--- config.mk ---
export PLATFORM = asap7
export DESIGN_NAME = mac_shared_scheduler
export DESIGN_NICKNAME = d
export VERILOG_FILES = /design/src/rtl/mac_pkg.sv /design/src/rtl/rr_arbiter2.sv /design/src/rtl/mac_shared_scheduler.sv
export SDC_FILE = /design/constraint.sdc
export NUM_CORES = 1
export LEC_CHECK = 0
export BUFFER_PORTS_ARGS = -buffer_cell BUFx2_ASAP7_75t_R
export CORE_MARGIN = 2
export CORE_UTILIZATION = 56
export CORNER = TC
export CTS_CLUSTER_DIAMETER = 25
export DETAILED_ROUTE_END_ITERATION = 12
export PLACE_DENSITY = 0.86
export SYNTH_ARGS = -nofsm -noshare
export SYNTH_HDL_FRONTEND = slang
export SYNTH_SLANG_ARGS = --single-unit
--- constraint.sdc ---
# times in ps, capacitances in fF
create_clock -name clk -period 600 [get_ports clk]
set_clock_uncertainty 10 [all_clocks]
set_input_delay 60 -clock clk [delete_from_list [all_inputs] [get_ports clk]]
set_output_delay 60 -clock clk [all_outputs]
set_load 2 [all_outputs]
--- src/rtl/mac_pkg.sv ---
// Shared types and widths for the two-port MAC sequencing controller.
package mac_pkg;

  localparam int DATA_W = 8;
  localparam int ACC_W  = 25;
  localparam int MUL1_W = 17;

  localparam logic RES_SRC_TRI = 1'b0;
  localparam logic RES_SRC_SOP = 1'b1;

  typedef enum logic [3:0] {
    IDLE,
    T_P1,
    T_W1,
    T_P2,
    T_W2,
    S_TERM,
    S_ISSUE,
    S_WAIT,
    OUT
  } state_t;

endpackage

--- src/rtl/rr_arbiter2.sv ---
// Two-way round-robin grant, combinational from the requests; rr_last moves on every grant.
// Reset leaves rr_last at 1, so port 0 wins the first contention.
module rr_arbiter2 (
  input  logic clk,
  input  logic reset,
  input  logic en,
  input  logic req0,
  input  logic req1,
  output logic grant0,
  output logic grant1
);

  logic rr_last;

  assign grant0 = en & req0 & (~req1 | rr_last);
  assign grant1 = en & req1 & (~req0 | ~rr_last);

  always_ff @(posedge clk or posedge reset) begin
    if (reset) begin
      rr_last <= 1'b1;
    end else if (grant0 | grant1) begin
      rr_last <= grant1;
    end
  end

endmodule

--- src/rtl/mac_shared_scheduler.sv ---
// Shares one external MAC between trinomial jobs (port 0) and sum-of-products streams (port 1).
// Trinomial result 2L+3 cycles after accept; one MAC op in flight; result held until res_ready.
module mac_shared_scheduler #(
  parameter int DATA_W  = mac_pkg::DATA_W,
  parameter int ACC_W   = mac_pkg::ACC_W,
  parameter int TIMEOUT = 16
) (
  input  logic                clk,
  input  logic                reset,
  input  logic                t_valid,
  output logic                t_ready,
  input  logic [DATA_W-1:0]   t_a,
  input  logic [DATA_W-1:0]   t_b,
  input  logic [DATA_W-1:0]   t_c,
  input  logic [DATA_W-1:0]   t_x,
  input  logic                s_valid,
  output logic                s_ready,
  input  logic [DATA_W-1:0]   s_a,
  input  logic [DATA_W-1:0]   s_x,
  input  logic                s_last,
  output logic                mac_op_valid,
  output logic [16:0]         mac_mul_1,
  output logic [DATA_W-1:0]   mac_mul_2,
  output logic [ACC_W-1:0]    mac_add,
  input  logic                mac_res_valid,
  input  logic [ACC_W-1:0]    mac_res,
  output logic                res_valid,
  input  logic                res_ready,
  output logic [ACC_W-1:0]    res_data,
  output logic                res_src,
  output logic                res_err
);

  import mac_pkg::*;

  localparam int CNT_W = $clog2(TIMEOUT + 1);

  state_t state, next_state;

  logic              grant0, grant1;
  logic [DATA_W-1:0] a_q, b_q, c_q, x_q;
  logic              last_q;
  logic [16:0]       p1_q;
  logic [ACC_W-1:0]  acc_q, res_q;
  logic              src_q, err_q;
  logic [CNT_W-1:0]  idle_cnt;
  logic              timeout_hit;

  logic [16:0]       a_ext17;
  logic [ACC_W-1:0]  b_ext, c_ext;

  assign a_ext17 = {{(17 - DATA_W){a_q[DATA_W-1]}}, a_q};
  assign b_ext   = {{(ACC_W - DATA_W){b_q[DATA_W-1]}}, b_q};
  assign c_ext   = {{(ACC_W - DATA_W){c_q[DATA_W-1]}}, c_q};

  assign timeout_hit = (state == S_TERM) && !s_valid && (idle_cnt == CNT_W'(TIMEOUT - 1));

  rr_arbiter2 u_arb (
    .clk    (clk),
    .reset  (reset),
    .en     (state == IDLE),
    .req0   (t_valid),
    .req1   (s_valid),
    .grant0 (grant0),
    .grant1 (grant1)
  );

  always_ff @(posedge clk or posedge reset) begin
    if (reset) begin
      state <= IDLE;
    end else begin
      state <= next_state;
    end
  end

  always_comb begin
    next_state = state;
    case (state)
      IDLE: begin
        if (grant0) begin
          next_state = T_P1;
        end else if (grant1) begin
          next_state = S_ISSUE;
        end
      end
      T_P1:    next_state = T_W1;
      T_W1:    if (mac_res_valid) next_state = T_P2;
      T_P2:    next_state = T_W2;
      T_W2:    if (mac_res_valid) next_state = OUT;
      S_ISSUE: next_state = S_WAIT;
      S_WAIT: begin
        if (mac_res_valid) begin
          next_state = last_q ? OUT : S_TERM;
        end
      end
      S_TERM: begin
        if (s_valid) begin
          next_state = S_ISSUE;
        end else if (timeout_hit) begin
          next_state = OUT;
        end
      end
      OUT:     if (res_ready) next_state = IDLE;
      default: next_state = IDLE;
    endcase
  end

  always_comb begin
    t_ready      = 1'b0;
    s_ready      = 1'b0;
    mac_op_valid = 1'b0;
    mac_mul_1    = '0;
    mac_mul_2    = '0;
    mac_add      = '0;
    res_valid    = 1'b0;
    res_data     = '0;
    res_src      = 1'b0;
    res_err      = 1'b0;
    case (state)
      IDLE: begin
        t_ready = grant0;
        s_ready = grant1;
      end
      T_P1: begin
        mac_op_valid = 1'b1;
        mac_mul_1    = a_ext17;
        mac_mul_2    = x_q;
        mac_add      = b_ext;
      end
      T_P2: begin
        mac_op_valid = 1'b1;
        mac_mul_1    = p1_q;
        mac_mul_2    = x_q;
        mac_add      = c_ext;
      end
      S_ISSUE: begin
        mac_op_valid = 1'b1;
        mac_mul_1    = a_ext17;
        mac_mul_2    = x_q;
        mac_add      = acc_q;
      end
      S_TERM: s_ready = 1'b1;
      OUT: begin
        res_valid = 1'b1;
        res_data  = res_q;
        res_src   = src_q;
        res_err   = err_q;
      end
      default: ;
    endcase
  end

  // Operand, accumulator and result registers; MAC results outside the wait states are dropped.
  always_ff @(posedge clk or posedge reset) begin
    if (reset) begin
      a_q      <= '0;
      b_q      <= '0;
      c_q      <= '0;
      x_q      <= '0;
      last_q   <= 1'b0;
      p1_q     <= '0;
      acc_q    <= '0;
      res_q    <= '0;
      src_q    <= 1'b0;
      err_q    <= 1'b0;
      idle_cnt <= '0;
    end else begin
      case (state)
        IDLE: begin
          if (grant0) begin
            a_q <= t_a;
            b_q <= t_b;
            c_q <= t_c;
            x_q <= t_x;
          end else if (grant1) begin
            a_q    <= s_a;
            x_q    <= s_x;
            last_q <= s_last;
          end
        end
        T_W1: begin
          if (mac_res_valid) begin
            p1_q <= mac_res[16:0];
          end
        end
        T_W2: begin
          if (mac_res_valid) begin
            res_q <= mac_res;
            src_q <= RES_SRC_TRI;
            err_q <= 1'b0;
          end
        end
        S_WAIT: begin
          idle_cnt <= '0;
          if (mac_res_valid) begin
            acc_q <= mac_res;
            if (last_q) begin
              res_q <= mac_res;
              src_q <= RES_SRC_SOP;
              err_q <= 1'b0;
            end
          end
        end
        S_TERM: begin
          if (s_valid) begin
            a_q      <= s_a;
            x_q      <= s_x;
            last_q   <= s_last;
            idle_cnt <= '0;
          end else begin
            idle_cnt <= idle_cnt + 1'b1;
            if (timeout_hit) begin
              res_q <= acc_q;
              src_q <= RES_SRC_SOP;
              err_q <= 1'b1;
            end
          end
        end
        OUT: begin
          if (res_ready && src_q == RES_SRC_SOP) begin
            acc_q <= '0;
          end
        end
        default: ;
      endcase
    end
  end

endmodule

-- Word level (Yosys, flattened, before mapping)
Index checks and enable logic that the tools add are counted.
Widths: inputs -> output; s select.
- flip-flop bits (word level): 112
- input bits: 80
- output and inout port bits: 81
- add/subtract/negate cells: 1
- equal/unequal tests: 22
- mux-type cells: 51
- bitwise operators: 10
- reduce and logical (&&, ||, !) cells: 18
- operators with widths (operator ; number):
    $mux 25 ; 7
    $pmux 25 s3 ; 2
    $mux 8 ; 7
    $pmux 25 s2 ; 1
    $mux 4 ; 9
    $pmux 4 s9 ; 1
    $pmux 17 s2 ; 1
    $pmux 8 s2 ; 2
    $ne 2x2->1 const B ; 11
    $eq 4x3->1 const B ; 4
    $mux 1 ; 15
    $reduce_and 6->1 ; 2
    $pmux 5 s2 ; 1
    $eq 4x2->1 const B ; 2
    $ne 3x3->1 const B ; 2
    $pmux 1 s3 ; 2
    $reduce_and 3->1 ; 2
    $reduce_bool 2->1 ; 3
    $add 5x1->5 const B ; 1
    $eq 5x4->1 const B ; 1
    $mux 5 ; 1
    $and 1x1->1 ; 4
    $eq 4x1->1 const B ; 1
    $eq 4x4->1 const B ; 1
    11 further kinds ; 19

-- Longest topological paths before layout
- depth in word-level cells: 6
- depth in mapped cells: 10
- mapped depth without buffers: 7

-- Modules after synthesis
Synthesis repeated with hierarchy kept, for this count alone.
- cell total of the unflattened synthesis: 673
- area total of the unflattened synthesis: 93.764 um^2
- modules (own cells, without submodules) (module ; instances ; cells an instance ; area an instance (um^2)):
    mac_shared_scheduler ; 1 ; 663 ; 92.685
    rr_arbiter2 ; 1 ; 10 ; 1.079

-- Worst setup path before layout
Ideal clock, no wire load.
- kind: reg-to-output
- start: reg state[1]
- end: out mac_add[14]
- arrival: 267.5 ps
- data required time: 530.0 ps
- slack: 262.5 ps
- cell stages (with the launch flop): 9
- path buffers: 3
- cell sequence: DFFASRHQNx1 > INVx1 > BUFx3 > AND2x2 > NAND2x1 > OA22x2 > BUFx6f > BUFx6f > OAI21x1
- longest elaborated chain between the ends: 2
- elaborated cells between the ends (all ways): 4
- classes of those cells: 3 x eq/ne; 1 x mux
- RTL lines (item ; line ; text):
    start: declaration ; mac_shared_scheduler.sv:38 ; state_t state, next_state;
    start signal: assignment ; mac_shared_scheduler.sv:72 ; state <= next_state;
    $eq 4x3->1 (tied with other cells) ; mac_shared_scheduler.sv:119 ; case (state)
    $pmux 25 s3 (*) ; mac_shared_scheduler.sv:119 ;
    end: declaration ; mac_shared_scheduler.sv:24 ; output logic [ACC_W-1:0] mac_add,
Every way passes the cells marked *; elsewhere a longest branch is shown, timed or not.

-- Worst setup path after layout
- start: reg state[0]
- end: out res_data[2]
- longest elaborated chain between the ends: 2
- RTL lines (item ; line ; text):
    $eq 4x4->1 ; mac_shared_scheduler.sv:119 ;
    $mux 25 ; mac_shared_scheduler.sv:119 ;
    end: declaration ; mac_shared_scheduler.sv:29 ; output logic [ACC_W-1:0] res_data,
Every way passes these cells.

==> flow_summary_export.csv <==
group,metric,value,unit
final_layout,register_area,42.5,µm²
final_layout,nets,988,
worst_setup_path,cp.required,530,ps
logic_synthesis,yosysMostFrequentCell,"DFFASRHQNx1",
global_route,overflow,0,
routing,final_antenna_net_count,0,
timing,slew_headroom,19.1,%
power_and_ir_drop,p_total,1.20,mW
clock_tree,post-cts-setup-buffer-count,0,
clock_tree,cts_buffers,9,
run,maxCapViolations,0,
clock_tree,cts_buffer_depth,2,
power_and_ir_drop,intPower,0.714,mW
routing,first_pass_iters,4,
logic_synthesis,synth.area.top_cells,"DFFASRHQNx1 (46%), NAND2x1 (8.1%), AOI21x1 (5.6%)",
final_layout,multi_input_area,41.9,µm²
floorplanning,initial_core_util,58.3,%
timing,worst_pin_slew,259,ps
global_route,grt_busiest_layer,"M2",
timing,final.setup.tns,0,ps
logic_synthesis,synthesis.area,92.2,µm²
final_layout,diodes,0,
timing,rsz0062_at_grt,"no",
clock_tree,cts_tree,"done",
floorplanning,floorplan.rows,46,
worst_setup_path,cp-end-kind,"output port",
place,gp_congestion,0.599,
routing,drc,0,
power_and_ir_drop,combPwrFrac,51.1,%
power_and_ir_drop,netSwitchingFraction,40.7,%
place,hpwlAfterDp,1.59,mm
power_and_ir_drop,power_leakage,80.4,nW
power_and_ir_drop,peakVddDrop,3.56,mV
global_route,grt_use_m3,16.5,%
logic_synthesis,synth_top_flop_cell,"DFFASRHQNx1",
min_path,hp-class,"primary input to register",
worst_setup_path,path_class,"register to output port",
final_layout,fillers,863,
timing,holdWs,4.61,ps
power_and_ir_drop,pwr-share-clk,10.3,%
place,port_buffers,160,
worst_setup_path,crit_arrival,451,ps
logic_synthesis,synth_cell_types,38,
routing,vias,7033,
timing,fmax,1920,MHz
worst_setup_path,cpLargestDelayFamily,"buffers and inverters",
timing,finalCritPeriodShare,86.9,%
floorplanning,die_w,16.8,µm
clock_tree,cts_sinks,112,
logic_synthesis,synth_seq_cells,112,
routing,viasPerCell,7.00,
logic_synthesis,syn_inst,647,
timing,hold_viol,0,
routing,drt_iter0_drc,307,
worst_setup_path,cpMaxStageDelayCell,"DFFASRHQNx1",
floorplanning,pin_count,161,
timing,fin_ws,78.6,ps
logic_synthesis,async_reset_ff_share,100,%
global_route,use_m2,21.2,%
power_and_ir_drop,p_sw,0.489,mW
final_layout,synthToLayoutAreaGrowth,20.3,%
logic_synthesis,syn_area_per_cell,0.143,µm²
routing,wl_per_cell,2.13,µm
global_route,grt_max_degree,74,
clock_tree,cts-root-buf,"BUFx4",
timing,period_needed,521,ps
final_layout,layout-drive-gt1-share,36.9,%
floorplanning,core,158,µm²
power_and_ir_drop,power_density,10800,nW/µm²
routing,routed_wl,2.14,mm
timing,slew_viol_final,0,
floorplanning,die_y,16.8,µm
worst_setup_path,cp_cell_sequence,"INVx2 > OR4x1 > BUFx3 > NOR2x1 > BUFx2",
clock_tree,insertion_delay,68,ps
place,pre_cts_slack,158,ps
worst_setup_path,worst_setup_path_start_kind,"register",
timing,setup_viol_count_final,0,
global_route,use_m4,3.45,%
worst_setup_path,crit_buf_inv,3,
global_route,grt_pass1_vias,6237,
global_route,grt_usage,9.04,%
logic_synthesis,synth_top_area_share,46.0,%
logic_synthesis,netlist_top_cells_count,"DFFASRHQNx1 (112), NAND2x1 (85), INVx1 (70), AOI21x1 (44), OA211x2 (43)",
clock_tree,path_clk_slew,30,ps
logic_synthesis,synth-seq-area-share,46.0,%
floorplanning,die-area,283,µm²
logic_synthesis,ys_warn_count,1,
worst_setup_path,worst_path_largest_cell_delay,107,ps
clock_tree,htree_levels,3,
worst_setup_path,worstPathMaxFanout,42,
global_route,grt_pass1_wl,3.33,mm
outcome,status,"completed",
logic_synthesis,synth_top_area_cell,"DFFASRHQNx1",
power_and_ir_drop,pwr-share-seq,38.6,%
cells by family after synthesis:
logic type      Yosys count  share of synthesized area (%)
compound gates          223                           27.1
other cells               1                         0.0474
xor+xnor                  1                          0.174
flops                   112                           46.0
simple gates            188                           18.1
buf+inv                 122                           8.55
metrics by stage:
step / std cells / util (%) / area [µm²]
5_1_grt: 1005 / 70.1 / 111
6_report: 1005 / 70.1 / 111
3_5_place_dp: 972 / 68.1 / 108
2_1_floorplan: 758 / - / 97.1
4_1_cts: 994 / 69.6 / 110
3_3_place_gp: 972 / 68.1 / 108
sequential cells by signal, summed over array words and instances, names as in the netlist:
name           cells
c_q                8
a_q                8
idle_cnt           5
p1_q              17
res_q             25
x_q                8
last_q             1
acc_q             25
src_q              1
u_arb.rr_last      1
state              4
err_q              1
b_q                8
routing by layer:
| layer | vias to the layer above | routed length [µm] |
|---|---|---|
| M7 | - | 0 |
| M6 | 0 | 0 |
| M5 | 0 | 112 |
| M4 | 104 | 315 |
| M3 | 570 | 972 |
| M2 | 3757 | 739 |
| M1 | 2602 | - |
layout by cell type, fill, tap and decap left out, types with 3 or more instances in the layout:
cell type / count
AND2x2: 9
AND3x1: 29
AO21x1: 37
AO21x2: 20
AOI21x1: 44
BUFx2: 179
BUFx3: 9
BUFx4: 9
DFFASRHQNx1: 112
INVx1: 69
INVx2: 3
NAND2x1: 85
NOR2x1: 40
OA211x2: 43
OA21x2: 37
OA222x2: 8
OAI21x1: 20
OAI22x1: 7
OR2x2: 6
OR3x1: 6
OR4x1: 8
TIEHIx1: 112
final cells by class:
type                    count  share of cell area (%)
clock buffers              15                    1.64
clock inverters             1                  0.0657
repair buffers            186                    12.3
multi-input cells         412                    37.7
well taps                  92                    2.42
flip-flops and latches    112                    38.3
tie cells                 112                    4.41
inverters                  75                    3.14
power by group through the flow:
stage / Clock (mW) / Sequential (mW) / Combinational [mW]
after global routing: 0.131 / 0.471 / 0.648
after global placement: 0 / 0.469 / 0.609
after floorplan: 0 / 0.453 / 0.508
after CTS: 0.124 / 0.464 / 0.617
after detailed placement: 0 / 0.471 / 0.615
final: 0.124 / 0.464 / 0.615
worst paths after layout:
| path | start | endpoint | slack [ps] | depth (start not counted) |
|---|---|---|---|---|
| hold reg to reg | x_q[4]$_DFFE_PP0P_ | x_q[4]$_DFFE_PP0P_ | 48 | 1 |
| max in group asynchronous | reset | p1_q[3]$_DFFE_PP0P_ | 397 | 3 |
| setup / recovery | state[0]$_DFFE_PP0P_ | res_data[2] | 79 | 5 |
| hold / removal | mac_res[11] | p1_q[11]$_DFFE_PP0P_ | 5 | 2 |
| min in group asynchronous | reset | last_q$_DFFE_PP0P_ | 24 | 2 |
| setup reg to reg | state[3]$_DFFE_PP0P_ | a_q[1]$_DFFE_PP0P_ | 164 | 7 |
timing repair:
action,4_1_cts,5_1_grt
gates resized for setup,0,0
setup endpoints to repair,0,0
hold buffers,6,11
endpoints found under the hold margin,6,11
Note: power is estimated with default switching activity, not from simulation.
